**config.mk**
```make
export PLATFORM = asap7
export DESIGN_NAME = traffic_ctrl_multi
export DESIGN_NICKNAME = d
export VERILOG_FILES = /design/src/rtl/traffic_pkg.sv /design/src/rtl/traffic_ctrl_multi_phase_timer.sv /design/src/rtl/traffic_ctrl_multi.sv
export SDC_FILE = /design/constraint.sdc
export NUM_CORES = 1
export LEC_CHECK = 0
export BUFFER_PORTS_ARGS = -buffer_cell BUFx2_ASAP7_75t_R
export CORE_MARGIN = 2
export CORE_UTILIZATION = 59
export CORNER = BC
export CTS_CLUSTER_SIZE = 20
export DETAILED_ROUTE_END_ITERATION = 10
export PLACE_DENSITY = 0.83
export SYNTH_ARGS = -nofsm -noshare
export SYNTH_HDL_FRONTEND = slang
export SYNTH_SLANG_ARGS = --single-unit
export TNS_END_PERCENT = 50
```
**constraint.sdc**
```tcl
# times in ps, capacitances in fF
create_clock -name clk -period 560 [get_ports clk]
set_clock_uncertainty 20 [all_clocks]
set_input_delay 84 -clock clk [delete_from_list [all_inputs] [get_ports clk]]
set_output_delay 84 -clock clk [all_outputs]
set_load 1 [all_outputs]
```
**src/rtl/traffic_pkg.sv**
```systemverilog
// Shared definitions for the multi-phase traffic controller: state encoding
// and timer sizing.
package traffic_pkg;

   localparam logic [2:0] ST_ALL_RED = 3'd0;
   localparam logic [2:0] ST_GREEN   = 3'd1;
   localparam logic [2:0] ST_YELLOW  = 3'd2;
   localparam logic [2:0] ST_WALK    = 3'd3;
   localparam logic [2:0] ST_FLASH   = 3'd4;

   typedef enum logic [2:0] {
      S_ALL_RED = ST_ALL_RED,
      S_GREEN   = ST_GREEN,
      S_YELLOW  = ST_YELLOW,
      S_WALK    = ST_WALK,
      S_FLASH   = ST_FLASH
   } state_t;

   // Wide enough to hold the longest interval's last count (max-1), never 0 bits.
   function automatic int timer_width(input int a, input int b, input int c,
                                      input int d, input int e, input int f);
      int m;
      m = a;
      if (b > m) m = b;
      if (c > m) m = c;
      if (d > m) m = d;
      if (e > m) m = e;
      if (f > m) m = f;
      return $clog2(m + 1);
   endfunction

endpackage

```
**src/rtl/traffic_ctrl_multi_phase_timer.sv**
```systemverilog
// Clear-on-entry interval up-counter; the parent compares the count.
module phase_timer #(
   parameter int W = 4
) (
   input  logic         clk,
   input  logic         rst,
   input  logic         clr,
   output logic [W-1:0] count
);

   always_ff @(posedge clk or posedge rst) begin
      if (rst)      count <= '0;
      else if (clr) count <= '0;
      else          count <= count + 1'b1;
   end

endmodule

```
**src/rtl/traffic_ctrl_multi.sv**
```systemverilog
// Self-timed round-robin traffic controller with pedestrian pre-emption,
// exclusive walk interval and flashing-yellow night mode.
module traffic_ctrl_multi
   import traffic_pkg::*;
#(
   parameter int N_PHASES    = 2,
   parameter int T_GREEN     = 10,
   parameter int T_MIN_GREEN = 4,
   parameter int T_YELLOW    = 3,
   parameter int T_ALLRED    = 2,
   parameter int T_WALK      = 6,
   parameter int T_FLASH     = 5
) (
   input  logic                        clk,
   input  logic                        rst,
   input  logic                        pedestrian,
   input  logic                        flash_mode,
   output logic [N_PHASES-1:0]         green,
   output logic [N_PHASES-1:0]         yellow,
   output logic [N_PHASES-1:0]         red,
   output logic                        walk,
   output logic                        ped_pending,
   output logic [$clog2(N_PHASES)-1:0] phase
);

   localparam int TW = timer_width(T_GREEN, T_MIN_GREEN, T_YELLOW, T_ALLRED, T_WALK, T_FLASH);
   localparam int PW = $clog2(N_PHASES);

   localparam logic [TW-1:0] G_LAST  = TW'(T_GREEN - 1);
   localparam logic [TW-1:0] MG_LAST = TW'(T_MIN_GREEN - 1);
   localparam logic [TW-1:0] Y_LAST  = TW'(T_YELLOW - 1);
   localparam logic [TW-1:0] AR_LAST = TW'(T_ALLRED - 1);
   localparam logic [TW-1:0] W_LAST  = TW'(T_WALK - 1);
   localparam logic [TW-1:0] F_LAST  = TW'(T_FLASH - 1);
   localparam logic [PW-1:0] PH_LAST = PW'(N_PHASES - 1);

   if (N_PHASES < 2 || T_GREEN < 1 || T_MIN_GREEN < 1 || T_MIN_GREEN > T_GREEN ||
       T_YELLOW < 1 || T_ALLRED < 1 || T_WALK < 1 || T_FLASH < 1) begin : g_param_err
      $error("traffic_ctrl_multi: illegal parameter set");
   end

   state_t        state, nxt;
   logic [TW-1:0] timer;
   logic          blink;
   logic          entering;
   logic          flash_toggle;

   // Flash half-periods reuse the interval timer, restarting it at each toggle.
   assign entering     = (nxt != state);
   assign flash_toggle = (state == S_FLASH) && (timer == F_LAST);

   phase_timer #(.W(TW)) u_timer (
      .clk   (clk),
      .rst   (rst),
      .clr   (entering || flash_toggle),
      .count (timer)
   );

   always_ff @(posedge clk or posedge rst) begin
      if (rst) state <= S_ALL_RED;
      else     state <= nxt;
   end

   always_comb begin
      nxt = state;
      case (state)
         S_ALL_RED: if (timer == AR_LAST)
                       nxt = flash_mode ? S_FLASH : (ped_pending ? S_WALK : S_GREEN);
         S_GREEN:   if (timer == G_LAST || (ped_pending && timer >= MG_LAST))
                       nxt = S_YELLOW;
         S_YELLOW:  if (timer == Y_LAST) nxt = S_ALL_RED;
         S_WALK:    if (timer == W_LAST) nxt = S_GREEN;
         S_FLASH:   if (!flash_mode) nxt = S_ALL_RED;
         default:   nxt = S_ALL_RED;
      endcase
   end

   // A request arriving on the same edge the walk starts is served by that walk.
   always_ff @(posedge clk or posedge rst) begin
      if (rst)                                   ped_pending <= 1'b0;
      else if (nxt == S_WALK && state != S_WALK) ped_pending <= 1'b0;
      else if (state != S_WALK && pedestrian)    ped_pending <= 1'b1;
   end

   always_ff @(posedge clk or posedge rst) begin
      if (rst)
         phase <= PH_LAST;
      else if (nxt == S_GREEN && state != S_GREEN)
         phase <= (phase == PH_LAST) ? '0 : phase + 1'b1;
   end

   always_ff @(posedge clk or posedge rst) begin
      if (rst)                                     blink <= 1'b0;
      else if (nxt == S_FLASH && state != S_FLASH) blink <= 1'b1;
      else if (state == S_FLASH && nxt != S_FLASH) blink <= 1'b0;
      else if (flash_toggle)                       blink <= ~blink;
   end

   always_comb begin
      green  = '0;
      yellow = '0;
      red    = '1;
      walk   = 1'b0;
      case (state)
         S_GREEN: begin
            green[phase] = 1'b1;
            red[phase]   = 1'b0;
         end
         S_YELLOW: begin
            yellow[phase] = 1'b1;
            red[phase]    = 1'b0;
         end
         S_WALK:  walk = 1'b1;
         S_FLASH: begin
            red    = '0;
            yellow = {N_PHASES{blink}};
         end
         default: ;
      endcase
   end

endmodule

```
==> impl_metrics.toml, run 1 <==
[worst_setup_path]
critical_path_class = "flop to output port"
rr_endpoint = "u_timer.count[2]"
slowest_delay_ps = 70
critPathLaunchType = "flop"
crit_family = "flip-flops"
required_ps = 456
critical_path_buf_inv_count = 2
crit_fanout = 12
reg2reg_slack_ps = 326
crit_slowest_cell = "DFFASRHQNx1"
cp-end-kind = "output port"
arrival_ps = 192
r2r_cells = 5
crit_chain = "INVx1 -> AND3x1 -> OA21x2 -> BUFx2"
critical_path.reg2reg.startpoint = "state[2]"

[detailed_routing]
post_drt_wl_per_cell_um = 1.45
ant_nets = 0
route.detailed.drc = 0
initialDrtViolationCount = 30
vias = 777
via_per_inst = 5.93
drt-pass1-iter-count = 2
drt-total-wl_um = 190

[yosys]
yosys-top-cells-area = "DFFASRHQNx1, AND3x1, INVx1, OA21x2, AND2x2"
netlist_instances = 79
ys_ff_latch = 10
synth_top_area_share_pct = 35.9
synth_area_leader_cell = "DFFASRHQNx1"
synth_cell_types = 30
synth-seq-area-share_pct = 35.9
ys_warn_count = 1
synth_area_um2 = 10.6
synth.avg_cell_area_um2 = 0.134

[grt]
grt_usage_pct = 3.63
grt_pass1_vias = 735
grt_pass1_wl_um = 322
globalRouteOverflowTotal = 0
grt_max_degree = 13

[min_path]
hold_end = "blink"
hp-start = "blink"
min_path_type = "flop to flop"
worstHoldPathCells = 2

[layout]
layout-drive-gt1-share_pct = 37.6
fin_nets = 106
areaGrowthSynthToFinish_pct = 20.6
antenna_cells = 0

[pwr]
ir_worst_vdd_v = 0.00368
p_sw_share_pct = 41.0
pwr-share-comb_pct = 58.3
finalPower_uw = 203
p_clk_share_pct = 12.2
power_density_nw_per_um2 = 15900
p_sw_uw = 83.1
intPower_uw = 120
pwr-share-seq_pct = 29.5
total_leakage_power_uw = 0.00647

[clock_tree]
clk_pin_slew_worst_paths_ps = 14
cts_resized = 0
cts_tree = "built"
cts_num_sinks = 10
cts_buffers = 3
postCtsHoldBufs = 0
clk_path_buf_depth = 2
clock_latency_ps = 29
cts_max_level = 1
post-cts-setup-buffers = 0
cts_root_buf = "BUFx2"

[floorplan]
num_rows = 15
start_util_pct = 62.7
dieArea_um2 = 67.7
core_area_um2 = 16.8
die_h_um = 8.23
die_x_um = 8.23
top_level_ports = 13

[place]
hpwl_um = 146
place.gp.congestion = 0.519
port_buffers = 12

[outcome]
status = "finished clean"

[flow_run]
maxCapViolCount = 0

[sta]
setup_viol = 0
worst_slew_pin_slew_ps = 72.0
fmax_ghz = 3.38
rsz0062_at_grt = "false"
layout_min_cycle_time_ps = 296
setup_tns_ps = 0
relSlewSlack_pct = 77.5
slew_violations = 0
fin_crit_sh_pct = 52.9
finalHoldViolations = 0
[final cells by class]
cell class	instances	area, µm²
sequential	10	3.79
fill	82	4.11
clock buffer	4	0.394
inverter	14	0.656
tap	30	0.875
multi-input combinational	51	5.70
tie	10	0.437
timing repair buffer	12	0.875
[sequential cells by signal, summed over array words and instances, names as in the netlist]
register / flops
ped_pending: 1
u_timer.count: 4
state: 3
blink: 1
phase: 1
[through the flow]
step	std cells	cell area (µm²)	util [%]	setup slack, ps	hold WS (ps)
floorplan	88	10.9	-	342	30.2
global placement	127	12.3	73.2	300	33.0
detailed placement	127	12.3	73.2	298	31.5
CTS	131	12.7	75.6	265	32.2
global route	131	12.7	75.6	256	34.3
finish	131	12.7	75.6	264	32.6
[cells in the mapped netlist (all sizes together)]
| library cell | n |
|---|---|
| AND2 | 5 |
| AND3 | 6 |
| AND4 | 3 |
| AO21 | 4 |
| AO22 | 2 |
| AO31 | 1 |
| AOI21 | 2 |
| AOI211 | 1 |
| BUF | 3 |
| DFFASRHQN | 10 |
| INV | 14 |
| NAND2 | 5 |
| OA21 | 5 |
| OA22 | 2 |
| OA221 | 1 |
| OAI22 | 1 |
| OR3 | 5 |
| OR4 | 3 |
| OR5 | 1 |
| TIEHI | 1 |
| XNOR2 | 2 |
| XOR2 | 2 |
[metal layers]
layer	vias up	routed length, µm	share of wire [%]	track usage (%)
M2	410	63	33	6.95
M4	13	19	10	1.75
M5	0	10	5.3	1.53
M7	-	0	0	0
M6	0	0	0	0
M3	50	96	51	7.43
M1	304	-	-	-
[worst reg2reg max path, stage by stage (launching register included)]
cell,delay (ps)
DFFASRHQNx1,71
INVx1,32
OR4x1,39
OAI22x1,19
OA221x2,22
AND3x1,18
[worst max-delay path by stage]
stage | start | endpoint | slack, ps | cells after the start
after CTS | state[2] | yellow[0] | 265 | 4
final | state[2] | yellow[1] | 264 | 4
after detailed placement | state[2] | yellow[0] | 298 | 4
after global placement | state[2] | yellow[0] | 300 | 4
after floorplan | u_timer.count[1] | phase | 342 | 6
after global routing | state[2] | yellow[1] | 256 | 4
[logic make-up after synthesis]
family          count (synthesis)  synth area share [%]
simple gates                   28                  24.6
compound gates                 19                  23.2
buf+inv                        17                  9.67
flops                          10                  35.9
xor+xnor                        4                  6.22
other cells                     1                 0.414
[power groups by stage]
stage	Combinational (µW)	Sequential [µW]	Clock (µW)
after global routing	125	60.6	25.8
after global placement	117	60.0	0
final	118	59.7	24.7
after floorplan	111	50.3	0
after detailed placement	118	60.0	0
after CTS	119	59.6	24.8
[cell usage in the layout (no fill, tap or decap), types with 2 or more instances in the layout]
cell type and instances:
AO21x1 4, OR3x1 4, AND2x2 5, OA21x2 5, INVx1 12, OR4x1 3
OA22x2 2, TIEHIx1 10, BUFx2 15, AND3x1 6, AOI21x1 2, NAND2x1 5
AND4x1 2, XOR2x2 2, DFFASRHQNx1 10
(Power assumes the default switching activity.)
==> run 2: changes to the inputs <==
--- a/config.mk
+++ b/config.mk
@@ -5,13 +5,14 @@
 export SDC_FILE = /design/constraint.sdc
 export NUM_CORES = 1
 export LEC_CHECK = 0
+export ABC_AREA = 1
 export BUFFER_PORTS_ARGS = -buffer_cell BUFx2_ASAP7_75t_R
 export CORE_MARGIN = 2
-export CORE_UTILIZATION = 59
+export CORE_UTILIZATION = 57
 export CORNER = BC
 export CTS_CLUSTER_SIZE = 20
 export DETAILED_ROUTE_END_ITERATION = 10
-export PLACE_DENSITY = 0.83
+export PLACE_DENSITY = 0.79
 export SYNTH_ARGS = -nofsm -noshare
 export SYNTH_HDL_FRONTEND = slang
 export SYNTH_SLANG_ARGS = --single-unit
==> constraint.sdc (replaced) <==
# times in ps, capacitances in fF
create_clock -name clk -period 310 [get_ports clk]
set_clock_uncertainty 20 [all_clocks]
set_input_delay 46.5 -clock clk [delete_from_list [all_inputs] [get_ports clk]]
set_output_delay 46.5 -clock clk [all_outputs]
set_load 1 [all_outputs]
==> run 2 against run 1 <==
Compared with the run above:
- clock power rose by 16%
- total power rose by 110%
- critical path depth rose by 2
- highest routed layer unchanged
==> impl_metrics.toml, run 2 <==
[outcome]
status = "finished clean"

[floorplan]
die_x_um = 8.73
top_level_ports = 13
dieArea_um2 = 76.3
num_rows = 16
core_area_um2 = 20.1
start_util_pct = 63.7
die_h_um = 8.73

[sta]
hold_ws_ps = 10.5
relSlewSlack_pct = 78.4
fin_crit_sh_pct = 86.0
rsz0062_at_grt = "false"
worst_slew_pin_slew_ps = 69.2
setup_tns_ps = 0
setup_viol = 0
slew_violations = 0
layout_min_cycle_time_ps = 267
fmax_ghz = 3.75
finalHoldViolations = 0

[detailed_routing]
drt-total-wl_um = 211
post_drt_wl_per_cell_um = 1.40
via_per_inst = 5.75
vias = 868
wl_m3_um = 103
route.detailed.drc = 0
drt-pass1-iter-count = 2
ant_nets = 0
drt-m2-wl_um = 78
wl_m4_um = 24
initialDrtViolationCount = 1

[layout]
antenna_cells = 0
layout-drive-gt1-share_pct = 31.1
largest_reg_flops = 4
biggestRegsByFlops = "u_timer.count: 4 flops, state: 3 flops"
final_util_pct = 73.5
final_common_cell = "NAND2x1"
final_cell_mix = "NAND2x1, BUFx2, NOR2x1"
largest_register = "u_timer.count"
areaGrowthSynthToFinish_pct = 15.5
fin_nets = 125

[clock_tree]
clk_pin_slew_worst_paths_ps = 13
clock_latency_ps = 29
cts_root_buf = "BUFx2"
cts_resized = 0
clk_path_buf_depth = 2
postCtsHoldBufs = 0
cts_num_sinks = 10
cts_tree = "built"
cts_buffers = 3
post-cts-setup-buffers = 0
cts_max_level = 1

[place]
place.gp.congestion = 0.506
port_buffers = 12
hpwl_um = 181

[yosys]
async_flop_share_pct = 100
yosys-top-cells-area = "DFFASRHQNx1, NAND2x1, NOR2x1, NOR3x1, AOI21x1"
synth-seq-area-share_pct = 29.7
synth_cell_types = 27
synth_top_cells_by_count = "NAND2x1, NOR2x1, DFFASRHQNx1, INVx1"
ys_dominant_reg_cell = "DFFASRHQNx1"
yosysMostFrequentCell = "NAND2x1"
ys_warn_count = 1
synth_top_area_share_pct = 29.7
synth_area_leader_cell = "DFFASRHQNx1"
synth_area_um2 = 12.8
ys_ff_latch = 10
netlist_instances = 98
synth.avg_cell_area_um2 = 0.130

[grt]
grt_usage_pct = 3.65
grt_pass1_vias = 787
grt_pass1_wl_um = 352
globalRouteOverflowTotal = 0
grt_max_degree = 11

[worst_setup_path]
rr_endpoint = "phase"
arrival_ps = 200
critical_path_class = "flop to output port"
required_ps = 244
cp-end-kind = "output port"
timing.critical_path.from = "state[0]"
critical_path.reg2reg.startpoint = "state[0]"
reg2reg_slack_ps = 91
crit_fanout = 7
critPathLaunchType = "flop"
r2r_cells = 7

[pwr]
total_leakage_power_uw = 0.00790
pwr-share-comb_pct = 67.1
p_sw_uw = 227
p_clk_share_pct = 6.6
finalPower_uw = 435
pwr-share-seq_pct = 26.3
power_density_nw_per_um2 = 29500
intPower_uw = 208
ir_worst_vdd_v = 0.00713
p_sw_share_pct = 52.2

[min_path]
min_path_type = "input port to asynchronous set/reset pin"

[flow_run]
maxCapViolCount = 0
## run 2: kinds of logic after synthesis
group | Yosys count | share of synthesized area (%)
other cells | 1 | 0.342
simple gates | 53 | 43.7
buf+inv | 16 | 9.25
xor+xnor | 3 | 3.88
compound gates | 15 | 13.1
flops | 10 | 29.7
## run 2: power groups by stage
stage | Sequential [µW] | Combinational, µW | Clock, µW
global route | 117 | 306 | 31.4
floorplan | 94.2 | 285 | 0
global placement | 115 | 291 | 0
detailed placement | 116 | 293 | 0
finish | 115 | 292 | 28.7
CTS | 115 | 294 | 29.3
## run 2: layout make-up
| class | instances | area [µm²] |
|---|---|---|
| multi-input combinational | 71 | 7.76 |
| fill | 118 | 5.31 |
| sequential | 10 | 3.79 |
| tap | 32 | 0.933 |
| timing repair buffer | 12 | 0.875 |
| inverter | 13 | 0.744 |
| tie | 10 | 0.437 |
| clock buffer | 3 | 0.219 |
## run 2: routing by layer
layer | share of wire, % | GRT usage [%] | vias to the layer above
M5 | 2.4 | 1.28 | 0
M4 | 11 | 1.69 | 12
M7 | 0 | 0 | -
M3 | 49 | 6.71 | 57
M1 | - | - | 339
M6 | 0 | 0 | 0
M2 | 37 | 8.17 | 460
## run 2: worst max-delay path, stage by stage (launching register included)
cell         delay (ps)
DFFASRHQNx1          68
NAND2x1              23
NOR2x1               18
AO21x1               27
NOR2x1                9
AO21x1               12
BUFx2                13
## run 2: worst max-delay path by stage
stage | endpoint | slack (ps) | cells after the start
after floorplan | red[0] | 103 | 5
after global placement | red[0] | 81 | 6
after detailed placement | red[0] | 77 | 6
after CTS | red[0] | 43 | 6
after global routing | red[0] | 35 | 6
final | red[0] | 43 | 6
## run 2: stage by stage
stage               instances  setup slack (ps)  cell area, µm²
detailed placement        148              76.7            14.5
CTS                       151              43.1            14.8
global placement          148              80.9            14.5
global route              151              35.1            14.8
floorplan                 107               103            13.2
finish                    151              43.5            14.8
